$ cat src/rtl/nd_zigzag_agu.sv
// MVU address generator: NDIM-deep shared loop nest with a bit-serial zig-zag pass between levels 0 and 1.
// Drives lockstep data/weight addresses with valid/ready, accumulator shift/done flags and an end-of-job pulse.
module nd_zigzag_agu #(
  parameter int NDIM     = 4,
  parameter int BPREC    = 6,
  parameter int BDBANKA  = 15,
  parameter int BWBANKA  = 9,
  parameter int BWLENGTH = 8
) (
  input  logic                        clk,
  input  logic                        clr,
  input  logic                        start,
  input  logic                        out_ready,
  input  logic [BPREC-1:0]            iprecision,
  input  logic [BPREC-1:0]            wprecision,
  input  logic [NDIM*BWLENGTH-1:0]    length,
  input  logic [NDIM*BDBANKA-1:0]     istride,
  input  logic [NDIM*BWBANKA-1:0]     wstride,
  input  logic [BDBANKA-1:0]          ibaseaddr,
  input  logic [BWBANKA-1:0]          wbaseaddr,
  output logic                        out_valid,
  output logic [BDBANKA-1:0]          iaddr,
  output logic [BWBANKA-1:0]          waddr,
  output logic                        imsb,
  output logic                        wmsb,
  output logic                        sh,
  output logic                        acc_done,
  output logic                        busy,
  output logic                        done
);
  localparam int SW = BPREC + 1;

  typedef enum logic [1:0] {IDLE, RUN, FIN} state_t;
  state_t state;

  logic [BPREC-1:0]    ip_q, wp_q, ip_c, wp_c;
  logic [BWLENGTH-1:0] len_q [NDIM];
  logic [BWLENGTH-1:0] len_c [NDIM];
  logic [BDBANKA-1:0]  istr_q [NDIM];
  logic [BDBANKA-1:0]  istr_c [NDIM];
  logic [BWBANKA-1:0]  wstr_q [NDIM];
  logic [BWBANKA-1:0]  wstr_c [NDIM];
  logic [BDBANKA-1:0]  ibase_q, ibase_c;
  logic [BWBANKA-1:0]  wbase_q, wbase_c;

  logic [BWLENGTH-1:0] idx_q [NDIM];
  logic [BWLENGTH-1:0] idx_n [NDIM];
  logic [BDBANKA-1:0]  isum_q [NDIM];
  logic [BDBANKA-1:0]  isum_n [NDIM];
  logic [BWBANKA-1:0]  wsum_q [NDIM];
  logic [BWBANKA-1:0]  wsum_n [NDIM];
  logic [SW-1:0]       s_q, s_n, s_last, ipx, wpx, diag_hi;
  logic [BPREC-1:0]    offw_q, offw_n, offd_q, offd_n;

  logic [BDBANKA-1:0]  iaddr_n;
  logic [BWBANKA-1:0]  waddr_n;
  logic                sh_n, acc_n, last_n, last_q;

  function automatic logic [SW-1:0] diag_lo(input logic [SW-1:0] s, input logic [SW-1:0] ipe);
    return (s >= ipe) ? s - ipe + 1'b1 : '0;
  endfunction

  // On the latch edge the live inputs feed the first address; afterwards the latched copy does.
  always_comb begin
    if (state == IDLE) begin
      ip_c    = (iprecision == '0) ? BPREC'(1) : iprecision;
      wp_c    = (wprecision == '0) ? BPREC'(1) : wprecision;
      ibase_c = ibaseaddr;
      wbase_c = wbaseaddr;
      for (int k = 0; k < NDIM; k++) begin
        len_c[k]  = (length[k*BWLENGTH +: BWLENGTH] == '0) ? BWLENGTH'(1)
                                                         : length[k*BWLENGTH +: BWLENGTH];
        istr_c[k] = istride[k*BDBANKA +: BDBANKA];
        wstr_c[k] = wstride[k*BWBANKA +: BWBANKA];
      end
    end else begin
      ip_c    = ip_q;
      wp_c    = wp_q;
      ibase_c = ibase_q;
      wbase_c = wbase_q;
      for (int k = 0; k < NDIM; k++) begin
        len_c[k]  = len_q[k];
        istr_c[k] = istr_q[k];
        wstr_c[k] = wstr_q[k];
      end
    end
    ipx     = {1'b0, ip_c};
    wpx     = {1'b0, wp_c};
    s_last  = ipx + wpx - SW'(2);
    diag_hi = (s_q < wpx) ? s_q : wpx - 1'b1;
  end

  always_comb begin
    logic          carry;
    logic [SW-1:0] s1;
    for (int k = 0; k < NDIM; k++) begin
      idx_n[k]  = idx_q[k];
      isum_n[k] = isum_q[k];
      wsum_n[k] = wsum_q[k];
    end
    s_n    = s_q;
    offw_n = offw_q;
    offd_n = offd_q;
    carry  = 1'b0;
    s1     = s_q + 1'b1;
    if (idx_q[0] != len_c[0] - 1'b1) begin
      idx_n[0]  = idx_q[0] + 1'b1;
      isum_n[0] = isum_q[0] + istr_c[0];
      wsum_n[0] = wsum_q[0] + wstr_c[0];
    end else begin
      idx_n[0]  = '0;
      isum_n[0] = '0;
      wsum_n[0] = '0;
      if ({1'b0, offw_q} != diag_hi) begin
        offw_n = offw_q + 1'b1;
        offd_n = offd_q - 1'b1;
      end else if (s_q != s_last) begin
        s_n    = s1;
        offw_n = BPREC'(diag_lo(s1, ipx));
        offd_n = BPREC'(s1 - diag_lo(s1, ipx));
      end else begin
        s_n    = '0;
        offw_n = '0;
        offd_n = '0;
        carry  = 1'b1;
      end
    end
    for (int k = 1; k < NDIM; k++) begin
      if (carry) begin
        if (idx_q[k] != len_c[k] - 1'b1) begin
          idx_n[k]  = idx_q[k] + 1'b1;
          isum_n[k] = isum_q[k] + istr_c[k];
          wsum_n[k] = wsum_q[k] + wstr_c[k];
          carry     = 1'b0;
        end else begin
          idx_n[k]  = '0;
          isum_n[k] = '0;
          wsum_n[k] = '0;
        end
      end
    end
    if (state == IDLE) begin
      for (int k = 0; k < NDIM; k++) begin
        idx_n[k]  = '0;
        isum_n[k] = '0;
        wsum_n[k] = '0;
      end
      s_n    = '0;
      offw_n = '0;
      offd_n = '0;
    end
  end

  always_comb begin
    iaddr_n = ibase_c + BDBANKA'(offd_n);
    waddr_n = wbase_c + BWBANKA'(offw_n);
    last_n  = 1'b1;
    for (int k = 0; k < NDIM; k++) begin
      iaddr_n = iaddr_n + isum_n[k];
      waddr_n = waddr_n + wsum_n[k];
    end
    for (int k = 1; k < NDIM; k++)
      if (idx_n[k] != len_c[k] - 1'b1) last_n = 1'b0;
    sh_n   = (idx_n[0] == '0) && ({1'b0, offw_n} == diag_lo(s_n, ipx));
    acc_n  = (idx_n[0] == len_c[0] - 1'b1) && (s_n == s_last);
    last_n = last_n & acc_n;
  end

  always_ff @(posedge clk) begin
    if (clr) begin
      state <= IDLE;
      {out_valid, iaddr, waddr, imsb, wmsb, sh, acc_done, busy, done, last_q} <= '0;
      {ip_q, wp_q, ibase_q, wbase_q, s_q, offw_q, offd_q} <= '0;
      for (int k = 0; k < NDIM; k++) begin
        {len_q[k], istr_q[k], wstr_q[k]} <= '0;
        {idx_q[k], isum_q[k], wsum_q[k]} <= '0;
      end
    end else begin
      case (state)
        IDLE: if (start) begin
          state   <= RUN;
          busy    <= 1'b1;
          ip_q    <= ip_c;
          wp_q    <= wp_c;
          ibase_q <= ibase_c;
          wbase_q <= wbase_c;
          for (int k = 0; k < NDIM; k++) begin
            len_q[k]  <= len_c[k];
            istr_q[k] <= istr_c[k];
            wstr_q[k] <= wstr_c[k];
          end
        end
        RUN: if (out_ready && last_q) begin
          state <= FIN;
          done  <= 1'b1;
        end
        default: begin
          state <= IDLE;
          busy  <= 1'b0;
          done  <= 1'b0;
        end
      endcase
      // Load the first address on start, or step to the next one on a non-final accept.
      if ((state == IDLE && start) || (state == RUN && out_ready && !last_q)) begin
        out_valid <= 1'b1;
        iaddr     <= iaddr_n;
        waddr     <= waddr_n;
        imsb      <= (offd_n == '0);
        wmsb      <= (offw_n == '0);
        sh        <= sh_n;
        acc_done  <= acc_n;
        last_q    <= last_n;
        s_q       <= s_n;
        offw_q    <= offw_n;
        offd_q    <= offd_n;
        for (int k = 0; k < NDIM; k++) begin
          idx_q[k]  <= idx_n[k];
          isum_q[k] <= isum_n[k];
          wsum_q[k] <= wsum_n[k];
        end
      end else if (state == RUN && out_ready) begin
        out_valid <= 1'b0;
      end
    end
  end
endmodule

$ cat config.mk
export PLATFORM = asap7
export DESIGN_NAME = nd_zigzag_agu
export DESIGN_NICKNAME = d
export VERILOG_FILES = /design/src/rtl/nd_zigzag_agu.sv
export SDC_FILE = /design/constraint.sdc
export NUM_CORES = 1
export LEC_CHECK = 0
export BUFFER_PORTS_ARGS = -buffer_cell BUFx2_ASAP7_75t_R
export CORE_ASPECT_RATIO = 0.6
export CORE_MARGIN = 2
export CORE_UTILIZATION = 63
export CORNER = TC
export CTS_BUF_LIST = BUFx8_ASAP7_75t_R
export CTS_CLUSTER_DIAMETER = 8
export DETAILED_ROUTE_END_ITERATION = 8
export GPL_TIMING_DRIVEN = 0
export PLACE_DENSITY = 0.92
export SETUP_SLACK_MARGIN = 50.0
export SLEW_MARGIN = 5
export SYNTH_ARGS = -nofsm -noshare
export SYNTH_HDL_FRONTEND = slang
export SYNTH_SLANG_ARGS = --single-unit
export TNS_END_PERCENT = 50
$ cat constraint.sdc
# times in ps, capacitances in fF
create_clock -name clk -period 1750 [get_ports clk]
set_input_delay 175 -clock clk [delete_from_list [all_inputs] [get_ports clk]]
set_output_delay 175 -clock clk [all_outputs]
set_load 0.5 [all_outputs]
; ---- Word-level counts from Yosys, hierarchy flattened
; Cells that the tools add are included.
[classes]
n_eq_ne = 15
addsub = 37
n_reduce_logical = 23
bitwise = 3
n_lt_le_gt_ge = 3
mul = 0
shift = 0
mux = 71
div_mod_pow = 0
[ops]
columns = op, count
row1 = $add 15x15->15, 8
row2 = $mux 15, 8
row3 = $mux 60, 2
row4 = $mux 8, 11
row5 = $mux 6, 13
row6 = $add 9x9->9, 8
row7 = $mux 36, 2
row8 = $mux 9, 8
row9 = $mux 32, 2
row10 = $ne 8x8->1, 7
row11 = $mux 7, 6
row12 = $logic_not 8->1, 5
row13 = $add 8x1->8 const B, 4
row14 = $sub 8x1->8 const B, 4
row15 = $logic_not 6->1, 4
row16 = $add 15x6->15, 1
row17 = $add 7x1->7 const B, 2
row18 = $ge 7x6->1, 2
row19 = $mux 1, 14
row20 = $add 6x1->6 const B, 2
row21 = $sub 6x6->6, 2
row22 = $add 9x6->9, 1
row23 = $eq 8x8->1, 1
row24 = $reduce_and 2->1, 4
row25 = 22 further kinds, 31
[totals]
ramBits = 0
regBits = 345
latchBits = 0
wordCells = 194
n_memories = 0
romBits = 0

; ---- Longest topological paths before layout
; Gate-level depths: netlist of run 1.
[depth]
word_depth = 18
ltp_mapped = 48
mapped_depth_nobuf = 39

; ---- Least setup slack after synthesis of run 1
; No wires, ideal clock.
[synth_path]
kind = flip-flop to flip-flop
startpoint = register state[0]
endpoint = register iaddr[14]
path_stages_with_launch = 47
period_less_slack_ps = 1535.8
arrival_time_ps = 1515.6
setup_slack_ps = 214.2
required_ps = 1729.7
path_cell_list = DFFHQNx1 NAND2x2 BUFx3 BUFx3 BUFx2 BUFx3 BUFx3 BUFx3 BUFx3 BUFx2 BUFx2 BUFx2 BUFx2 BUFx2 BUFx2 NAND2x1 OA211x2 FAx1 [... 11 more ...] XNOR2x2 FAx1 INVx1 FAx1 AO22x1 OA22x2 MAJx2 MAJx2 MAJx2 MAJx2 MAJx2 MAJx2 XNOR2x2 XNOR2x2 XNOR2x2 XNOR2x2 NAND3x1 AND3x1
[synth_via]
elab_chain_len = 15
[synth_rtl]
columns = element, line
row1 = "start, declared", 34  ; state_t state;
row2 = "start signal, assigned", 171  ; state <= IDLE;
row3 = "start signal, assigned", 181  ; state <= RUN;
row4 = "start signal, assigned", 194  ; state <= FIN;
row5 = $logic_not 2->1, "65, 142, 204"
row6 = $mux 6, 65  ; if (state == IDLE) begin
row7 = $sub 6x6->6, 60  ; return (s >= ipe) ? s - ipe + 1'b1 : '0;
row8 = $add 6x1->6, 60
row9 = $mux 6, 60
row10 = $sub 6x6->6, 120  ; offd_n = BPREC'(s1 - diag_lo(s1, ipx));
row11 = $mux 6, 117  ; end else if (s_q != s_last) begin
row12 = $mux 6, 114  ; if ({1'b0, offw_q} != diag_hi) begin
row13 = $mux 6, 106  ; if (idx_q[0] != len_c[0] - 1'b1) begin
row14 = $mux 6, 142  ; if (state == IDLE) begin
row15 = $add 15x6->15, 155  ; iaddr_n = ibase_c + BDBANKA'(offd_n);
row16 = $add 15x15->15 (4 in a row), 159  ; iaddr_n = iaddr_n + isum_n[k];
row17 = "end signal, assigned", 206  ; iaddr <= iaddr_n;
row18 = "end, declared", 22  ; output logic [BDBANKA-1:0] iaddr,
; Parallel ways exist; a longest one is shown, timed or not.
; A chain may end at the register's enable or synchronous reset.

==> metrics.md, run 1 <==
| Metric | Value |
|---|---|
| Hold Fails Final Rpt | `0` |
| Area of the core | `657 sq um` |
| Pre-CTS setup slack | `-89.7 ps` |
| # Max-Cap Violations | `0` |
| DR vias | `35.9k` |
| Critical hold path startpoint | `done$_SDFFE_PP0P_` |
| Worst Path Max Fanout | `10` |
| Setup_tns | `0 ps` |
| PwrDens | `1610 nW/um^2` |
| Starting Density | `64.2%` |
| Synth Flop Type | `DFFHQNx1` |
| DRC | `0` |
| Share of cells above drive strength 1 | `39.8%` |
| Cells after Synth | `3,448` |
| Post-synthesis net count | `3,741` |
| WL M3 | `5340 microns` |
| Global Route Usage Sum | `17.0%` |
| FFs w/ async S/R, synth | `0%` |
| Port Buf Inserts | `194` |
| Fin nets | `4,003` |
| P&R area growth vs syn | `7.49%` |
| Worst Clk Skew | `8.48 ps` |
| Post-route minimum period | `1685 ps` |
| Required @ worst endpoint | `1827 ps` |
| Die height | `24.0 microns` |
| Post-synth top cells | `DFFHQNx1 (345), INVx1 (330), AO21x1 (304)` |
| Critical path's largest stage delay | `74 ps` |
| Wire length on M4 | `3660 microns` |
| Yosys warnings | `1` |
| Buf/Inv on CP | `18` |
| Starting DRT DRC Count | `1,201` |
| Setup slack, reg-to-reg | `65 ps` |
| Period utilization | `96.3%` |
| CTS tree | `done` |
| Fin worst setup slack | `64.6 ps` |
| Max Root-Sink Buffers | `3` |
| Mapped cell area | `422 sq um` |
| Final Util | `69.0%` |
| Vias in the first global route | `31.2k` |
| Critical path class | `reg -> reg` |
| Clock slew seen by the registers of the worst setup and hold paths | `16 ps` |
| CTS Sinks | `345` |
| R2R Path Start | `state[0]$_SDFFE_PP0P_` |
| Inserted Diodes | `0` |
| RSZ-0062 raised after global routing | `no` |
| Die Footprint | `899 sq um` |
| Avg WL per Cell | `3.39 microns` |
| Synth unique cells | `55` |
| Relative slew slack | `62.1%` |
| Setup crit start | `state[0]$_SDFFE_PP0P_` |
| Top cells by area, synth | `DFFHQNx1 (24%), XNOR2x2 (7.6%), OA211x2 (7.0%)` |
| Placed cells | `3,825` |
| Arr. time, crit path | `1762 ps` |
| P_int | `0.478 mW` |
| NetSw | `0.251 mW` |
| I/O pins | `199` |
| Min-Delay Path Class | `reg -> reg` |
| Router iterations before antenna repair | `5` |
| Startpoint Class | `flop` |
| Register area share after synthesis | `23.8%` |
| Total CTS buffers | `40` |
| Flops & latches, synth | `345` |
| Switching part of the total | `34.4%` |
| Most numerous cell in the Yosys netlist | `DFFHQNx1` |
| Root Driver | `BUFx8` |
| Crit-path leading delay family | `buffers and inverters` |
| CP endpoint kind | `flop` |
| Synth Area per Inst | `0.122 sq um` |
| Die Wd | `37.4 microns` |
| GP Congestion | `0.690` |
| Maximum vdd ir drop | `0.000682 V` |
| Sequential share of power | `36.3%` |
| GRT overflow | `0` |
| Post-synth top area share | `23.8%` |
| Final Non-Filler Cells | `3,921` |
| Worst path slowest cell | `DFFHQNx2` |
| Clock group share of total power | `25.3%` |
| Detail Route Antenna Nets | `0` |
| Routed Wire Length | `13,300 microns` |
| FP Rows | `73` |
| Post-synth top area cell | `DFFHQNx1` |
| DRT M2 WL | `3700 microns` |
| Fmax achieved | `593 MHz` |
| Max-slew violation count | `0` |
| Via-to-Cell Ratio | `9.16` |
| Clk Latency, worst-skew pair | `93 ps` |
| # hold bufs at CTS | `0` |
| Leak | `395 nW` |
| Status | `completed` |
| Slew @ Worst Pin | `121 ps` |
| Combinational Power Share | `38.4%` |
| Total Power | `0.730 mW` |
| Largest net degree at the start of global routing | `13` |
| H-Tree Depth | `2` |
| DP HPWL | `10,500 microns` |
| First-pass GRT wire length | `18,800 microns` |
| Final setup violation count | `0` |
through the flow:
| stage | hold slack (ps) | cell area, sq um |
|---|---|---|
| after floorplan | 63.5 | 422 |
| after global placement | 65.3 | 441 |
| after detailed placement | 65.7 | 441 |
| after CTS | 65.9 | 453 |
| after global routing | 69.4 | 453 |
| final | 65.8 | 453 |
path summary, 6_finish.rpt:
kind / end / cells past startpoint
min: done$_SDFFE_PP0P_ / 2
min reg2reg: done$_SDFFE_PP0P_ / 2
max reg2reg: iaddr[14]$_SDFFE_PP0P_ / 46
max: iaddr[14]$_SDFFE_PP0P_ / 46
final cells by class:
cell class / count / area [sq um]
Clock inverter: 24 / 1.27
Timing Repair Buffer: 220 / 16.4
Fill cell: 3160 / 203
Tap cell: 183 / 5.34
Multi-Input combinational cell: 2538 / 288
Inverter: 330 / 14.4
Clock buffer: 46 / 8.05
Buffer: 235 / 19.1
Sequential cell: 345 / 101
worst min-delay path: stages (launching register included):
cell and delay (ps):
DFFHQNx1 48, INVx1 10, AO21x1 21
sequential cells by signal, indices dropped and copies added, names as in the netlist, 2 cells and up:
name,flops
ibase_q,15
isum_q,60
offd_q,6
len_q,32
istr_q,60
wbase_q,9
ip_q,6
iaddr,15
waddr,9
idx_q,32
wp_q,6
offw_q,6
wsum_q,36
s_q,7
wstr_q,36
state,2
power by group through the flow:
stage | logic [mW] | clock network [mW] | registers (mW)
floorplan | 0.218 | 0 | 0.271
global placement | 0.261 | 0 | 0.272
detailed placement | 0.264 | 0 | 0.273
CTS | 0.272 | 0.181 | 0.265
global route | 0.286 | 0.189 | 0.266
finish | 0.280 | 0.184 | 0.265
repair_timing:
item,in CTS,in global routing
pin swaps,12,5
setup endpoints to repair,2,1
gates cloned,0,0
hold endpoints to repair,0,0
setup buffers,21,5
resized for setup,10,15
cell families (layout without fill, tap and decap cells):
family / Yosys count / after routing / synth area share, %
DFF: 345 / 345 / 23.8
and+or+nand+nor: 1141 / 1141 / 25.1
xor gates and xnor gates: 268 / 268 / 10.2
buffers and inverters: 565 / 855 / 7.82
adders and majority gates: 207 / 207 / 8.60
AOI/OAI and AO/OA: 922 / 922 / 24.4
placed cells by master, fill, tap and decap left out, types with 60 or more instances in the layout:
cell type | netlist | layout
AO21x1 | 304 | 304
OA211x2 | 254 | 254
OA21x2 | 106 | 106
MAJx2 | 82 | 82
FAx1 | 125 | 125
AND3x1 | 111 | 111
OAI21x1 | 60 | 60
INVx1 | 330 | 346
DFFHQNx1 | 345 | 344
NAND2x1 | 283 | 283
OR2x2 | 85 | 85
AND2x2 | 137 | 137
NOR2x1 | 245 | 245
XNOR2x2 | 201 | 201
OR3x1 | 124 | 124
BUFx2 | 203 | 383
per-layer routing:
layer	part of all wire [%]	up-vias	global-route usage, %
M6	0.73	4	0.530
M2	28	18590	38.0
M4	27	611	13.8
M3	40	4583	28.5
M7	0.053	-	0
M5	3.7	80	3.77
M1	-	12066	-
No activity file was read; power rests on OpenSTA's default activity.
==> run 2: changes to the inputs <==
- CORE_ASPECT_RATIO: 0.6 -> 0.7
- CORE_UTILIZATION: 63 -> 60
- PLACE_DENSITY: 0.92 -> 0.89
- SLEW_MARGIN: 5 -> 20
==> metrics.md, run 2 (synthesis results as in run 1) <==
| Metric | Value |
|---|---|
| Most Frequent Cell on Critical Path | `BUFx3` |
| NetSw | `0.250 mW (-0.33%)` |
| Sequential share of power | `35.8% (-0.5 points)` |
| Min-Delay Path Class | `reg -> reg` |
| CTS tree | `done` |
| Critical path's largest stage delay | `73 ps (about the same)` |
| Worst path slowest cell | `FAx1` |
| Fin worst setup slack | `61.5 ps (-3.05 ps)` |
| Slew @ Worst Pin | `119 ps (-2.22 ps)` |
| CP endpoint kind | `flop` |
| Clock group share of total power | `26.9% (+1.6 points)` |
| Worst Path Max Fanout | `10 (unchanged)` |
| Via-to-Cell Ratio | `8.94 (-2.5%)` |
| Setup_tns | `0 ps (unchanged)` |
| Die height | `26.2 microns (+8.9%)` |
| Maximum vdd ir drop | `0.000605 V (-11%)` |
| R2r worst-path depth | `47 (+2.2%)` |
| Router iterations before antenna repair | `5 (unchanged)` |
| CTS Sinks | `345 (unchanged)` |
| Clk Latency, worst-skew pair | `92 ps (about the same)` |
| Share of cells above drive strength 1 | `40.0% (+0.13 points)` |
| Largest net degree at the start of global routing | `12 (-1)` |
| Final Non-Filler Cells | `3,944 (+0.59%)` |
| Starting DRT DRC Count | `1,071 (-11%)` |
| Fmax achieved | `592 MHz (-0.18%)` |
| Most frequent cells in the layout | `BUFx2 (387), DFFHQNx1 (345), INVx1 (342)` |
| Port Buf Inserts | `194 (unchanged)` |
| Post-route minimum period | `1688 ps (+3.05 ps)` |
| Global Route Usage Sum | `16.1% (-0.91 points)` |
| DR vias | `35.2k (-1.9%)` |
| Post-route cell area | `455 sq um (+0.31%)` |
| # Max-Cap Violations | `0 (unchanged)` |
| Required @ worst endpoint | `1827 ps (about the same)` |
| PwrDens | `1630 nW/um^2 (+1.3%)` |
| Starting Density | `61.1% (-3.2 points)` |
| Pre-CTS setup slack | `-73.9 ps (+15.8 ps)` |
| Startpoint Class | `flop` |
| DRC | `0 (unchanged)` |
| Detail Route Antenna Nets | `0 (unchanged)` |
| Worst Clk Skew | `6.62 ps (-1.86 ps)` |
| RSZ-0062 raised after global routing | `no` |
| Leak | `396 nW (+0.30%)` |
| Wire length on M4 | `3190 microns (-13%)` |
| Max Root-Sink Buffers | `3 (unchanged)` |
| Area of the core | `691 sq um (+5.2%)` |
| WHS Path Cells | `2 (unchanged)` |
| Status | `completed` |
| Placed cells | `3,845 (+0.52%)` |
| Fill count | `3,441 (+8.9%)` |
| Total CTS buffers | `42 (+5.0%)` |
| Die Footprint | `934 sq um (+3.9%)` |
| Inserted Diodes | `0 (unchanged)` |
| First-pass GRT wire length | `18,400 microns (-2.0%)` |
| WL M3 | `5380 microns (+0.81%)` |
| GRT overflow | `0 (unchanged)` |
| Period utilization | `96.5% (+0.17 points)` |
| Most common cell after layout, fill and taps aside | `BUFx2` |
| FP Rows | `81 (+11%)` |
| Vias in the first global route | `30.5k (-2.1%)` |
| Hold Fails Final Rpt | `0 (unchanged)` |
| Arr. time, crit path | `1765 ps (+3 ps)` |
| Final setup violation count | `0 (unchanged)` |
| Critical path class | `reg -> reg` |
| Relative slew slack | `62.8% (+0.69 points)` |
| Combinational Power Share | `37.3% (-1.1 points)` |
| Switching part of the total | `33.8% (-0.67 points)` |
| Routed Wire Length | `12,900 microns (-2.7%)` |
| Max-slew violation count | `0 (unchanged)` |
| H-Tree Depth | `2 (unchanged)` |
| P&R area growth vs syn | `7.82%` |
| Final Util | `65.8% (-3.2 points)` |
| Largest registers | `istr_q x60, isum_q x60` |
| # hold bufs at CTS | `0 (unchanged)` |
| DP HPWL | `10,100 microns (-3.4%)` |
| Post-DP Area | `442 sq um (+0.13%)` |
| P_int | `0.491 mW (+2.7%)` |
| GP Congestion | `0.669 (-3.0%)` |
| DRT M2 WL | `3760 microns (+1.6%)` |
| Clock slew seen by the registers of the worst setup and hold paths | `16 ps (about the same)` |
| Die Wd | `35.7 microns (-4.6%)` |
| Root Driver | `BUFx8` |
| I/O pins | `199 (unchanged)` |
| Fin nets | `4,003 (unchanged)` |
| Avg WL per Cell | `3.28 microns (-3.3%)` |
==> run 2: area by class of cell <==
type | instances | area [sq um] | share of cell area (%)
multi-input cells | 2538 | 288 | 63.4
well taps | 203 | 5.92 | 1.30
plain buffers | 235 | 18.8 | 4.14
flip-flops and latches | 345 | 101 | 22.1
repair buffers | 218 | 16.2 | 3.57
inverters | 330 | 14.4 | 3.17
clock inverters | 22 | 1.27 | 0.279
clock buffers | 53 | 9.27 | 2.04
==> run 2: stage by stage <==
step	total power [mW]	hold WS (ps)
after floorplan	0.490	63.5
after global placement	0.533	65.3
after detailed placement	0.536	65.8
after CTS	0.733	66.0
after global routing	0.755	67.7
final	0.742	66.3
==> run 2: final timing paths <==
path | from | end | slack [ps]
max | state[1]$_SDFFE_PP0P_ | iaddr[14]$_SDFFE_PP0P_ | 62
min | len_q[0]$_SDFFE_PP0P_ | len_q[0]$_SDFFE_PP0P_ | 66
max reg2reg | state[1]$_SDFFE_PP0P_ | iaddr[14]$_SDFFE_PP0P_ | 62
min reg2reg | len_q[0]$_SDFFE_PP0P_ | len_q[0]$_SDFFE_PP0P_ | 66
==> run 2: power by group through the flow <==
stage	combinational [mW]	clock, mW	sequential, mW
global route	0.284	0.205	0.266
finish	0.277	0.200	0.265
global placement	0.261	0	0.272
floorplan	0.218	0	0.271
CTS	0.271	0.196	0.266
detailed placement	0.263	0	0.273
==> run 2: worst max-delay path, delay by kind of cell, from the launching register on <==
kind	cells	cell delay (ps)
buf+inv	19	658
flops	1	53
xor+xnor	5	170
simple gates	6	116
fa+ha+maj	14	541
compound gates	3	88
==> run 2: repair_timing <==
action / 4_1_cts / 5_1_grt
gates resized for setup: 9 / 5
endpoints found under the setup margin: 2 / 1
pin swaps: 14 / 4
setup buffers: 20 / 4
==> run 2: routing by layer <==
layer,track usage (%),vias to the layer above
M7,0,-
M6,0.0772,2
M5,3.88,55
M4,10.9,552
M3,28.4,4190
M2,36.3,18376
M1,-,12073
==> run 3: changes to the inputs <==
- PLACE_DENSITY: 0.89 -> 0.81
==> metrics.md, run 3 (synthesis results as in run 1) <==
| Metric | Value |
|---|---|
| Status | `completed` |
| Global Route Usage Sum | `16.1% (about the same)` |
| Maximum vdd ir drop | `0.000786 V (+30%)` |
| Share of cells above drive strength 1 | `40.0% (about the same)` |
| Worst Path Max Fanout | `10 (unchanged)` |
| Area of the core | `691 sq um (unchanged)` |
| Fin worst setup slack | `67.8 ps (+6.22 ps)` |
| Post-route minimum period | `1682 ps (-6.22 ps)` |
| Most frequent cells in the layout | `BUFx2 (386), DFFHQNx1 (345), INVx1 (343)` |
| First-pass GRT wire length | `18,300 microns (-0.75%)` |
| Largest registers | `istr_q x60, isum_q x60` |
| Fin nets | `4,003 (unchanged)` |
| Arr. time, crit path | `1759 ps (-6 ps)` |
| Fill count | `3,750 (+9.0%)` |
| Relative slew slack | `59.4% (-3.4 points)` |
| Crit-path leading delay family | `buffers and inverters` |
| # Max-Cap Violations | `0 (unchanged)` |
| CTS tree | `done` |
| Leak | `397 nW (+0.15%)` |
| Post-DP Area | `442 sq um (unchanged)` |
| Die Wd | `35.7 microns (unchanged)` |
| CTS Sinks | `345 (unchanged)` |
| RSZ-0062 raised after global routing | `no` |
| Die height | `26.2 microns (unchanged)` |
| Starting DRT DRC Count | `968 (-9.6%)` |
| GRT overflow | `0 (unchanged)` |
| I/O pins | `199 (unchanged)` |
| Fmax achieved | `594 MHz (+0.37%)` |
| Avg WL per Cell | `3.30 microns (+0.64%)` |
| Total CTS buffers | `42 (unchanged)` |
| Slew @ Worst Pin | `130 ps (+10.8 ps)` |
| P&R area growth vs syn | `7.97%` |
| Post-route cell area | `455 sq um (+0.14%)` |
| GP Congestion | `0.664 (-0.76%)` |
| Clk Latency, worst-skew pair | `93 ps (about the same)` |
| Die Footprint | `934 sq um (unchanged)` |
| Via-to-Cell Ratio | `8.89 (-0.49%)` |
| Startpoint Class | `flop` |
| Starting Density | `61.1% (unchanged)` |
| Root Driver | `BUFx8` |
| Required @ worst endpoint | `1827 ps (about the same)` |
| # hold bufs at CTS | `0 (unchanged)` |
| Seq. cell area | `101 sq um (unchanged)` |
| Worst Clk Skew | `8.06 ps (+1.43 ps)` |
| DR vias | `35.1k (-0.44%)` |
| Multi-input gate area | `288 sq um (unchanged)` |
| Worst path slowest cell | `DFFHQNx1` |
| DRC | `0 (unchanged)` |
| Hold slack | `66.7 ps (+0.407 ps)` |
| Max Root-Sink Buffers | `3 (unchanged)` |
| Vias in the first global route | `29.4k (-3.7%)` |
| H-Tree Depth | `2 (unchanged)` |
| Final Util | `65.9% (+0.093 points)` |
| Hold Fails Final Rpt | `0 (unchanged)` |
| Clock slew seen by the registers of the worst setup and hold paths | `17 ps (about the same)` |
| DP HPWL | `10,300 microns (+1.2%)` |
| Inserted Diodes | `0 (unchanged)` |
| Critical path's largest stage delay | `73 ps (about the same)` |
| Port Buf Inserts | `194 (unchanged)` |
| Max-slew violation count | `0 (unchanged)` |
| FP Rows | `81 (unchanged)` |
| Final setup violation count | `0 (unchanged)` |
| Pre-CTS setup slack | `-70.5 ps (+3.45 ps)` |
| Router iterations before antenna repair | `4 (-1)` |
| Detail Route Antenna Nets | `0 (unchanged)` |
| Min-Delay Path Class | `reg -> reg` |
| CP endpoint kind | `flop` |
| Critical path class | `reg -> reg` |
| PwrDens | `1640 nW/um^2 (+0.59%)` |
| Period utilization | `96.1% (-0.36 points)` |
| Routed Wire Length | `13,000 microns (+0.70%)` |
| Most common cell after layout, fill and taps aside | `BUFx2` |
| Largest net degree at the start of global routing | `13 (+1)` |
| Buf/Inv on CP | `15 (-4)` |
==> run 3: cell count changes in the layout (fill, tap and decap cells not counted), sizes merged <==
cell	before	now
INV	352	351
BUF	506	508
CKINVDC	0	1
==> run 3: power by group <==
group	switching, mW	internal [mW]
Sequential	0.0119	0.253
Clock	0.0953	0.109
Combinational	0.145	0.133
==> run 3: timing repair <==
| item | in CTS | in global routing |
|---|---|---|
| endpoints found under the setup margin | 2 | 1 |
| gates resized for setup | 7 | 9 |
| pin swaps | 14 | 7 |
| setup buffers | 19 | 5 |
==> run 3: final cells by class <==
class / instances / share of cell area, %
timing repair buffer: 218 / 3.57
multi-input combinational: 2538 / 63.3
clock buffer: 55 / 2.11
tap: 203 / 1.30
clock inverter: 22 / 0.333
sequential: 345 / 22.1
buffer: 235 / 4.14
inverter: 330 / 3.17
==> run 3: metrics by stage <==
stage | TNS (ps) | power [mW] | cells
floorplan | 0 | 0.490 | 3448
global placement | -57.8 | 0.534 | 3845
detailed placement | -70.5 | 0.537 | 3845
CTS | 0 | 0.739 | 3941
global route | 0 | 0.761 | 3946
finish | 0 | 0.748 | 3946
==> run 3: worst paths after layout <==
| kind | startpoint | to | slack (ps) | depth (start not counted) |
|---|---|---|---|---|
| worst min-delay path | len_q[0]$_SDFFE_PP0P_ | len_q[0]$_SDFFE_PP0P_ | 67 | 2 |
| worst max-delay path | state[0]$_SDFFE_PP0P_ | iaddr[14]$_SDFFE_PP0P_ | 68 | 44 |
| worst max register to register | state[0]$_SDFFE_PP0P_ | iaddr[14]$_SDFFE_PP0P_ | 68 | 44 |
| worst min register to register | len_q[0]$_SDFFE_PP0P_ | len_q[0]$_SDFFE_PP0P_ | 67 | 2 |
==> run 3: per-layer routing <==
layer  global-route usage, %  up-vias  wire length, microns
M5                      2.95       30                   395
M2                      38.4    18668                  4180
M3                      28.1     3899                  5420
M1                         -    12073                     -
M7                         0        -                     0
M4                      9.62      423                  2980
M6                     0.399        0                    56
==> run 3: worst reg2reg max path: cells and delay by family (launching register included) <==
kind	cells	stage delay, ps
simple gates	6	174
fa+ha+maj	13	491
compound gates	5	130
buf+inv	15	628
flops	1	73
xor+xnor	5	173
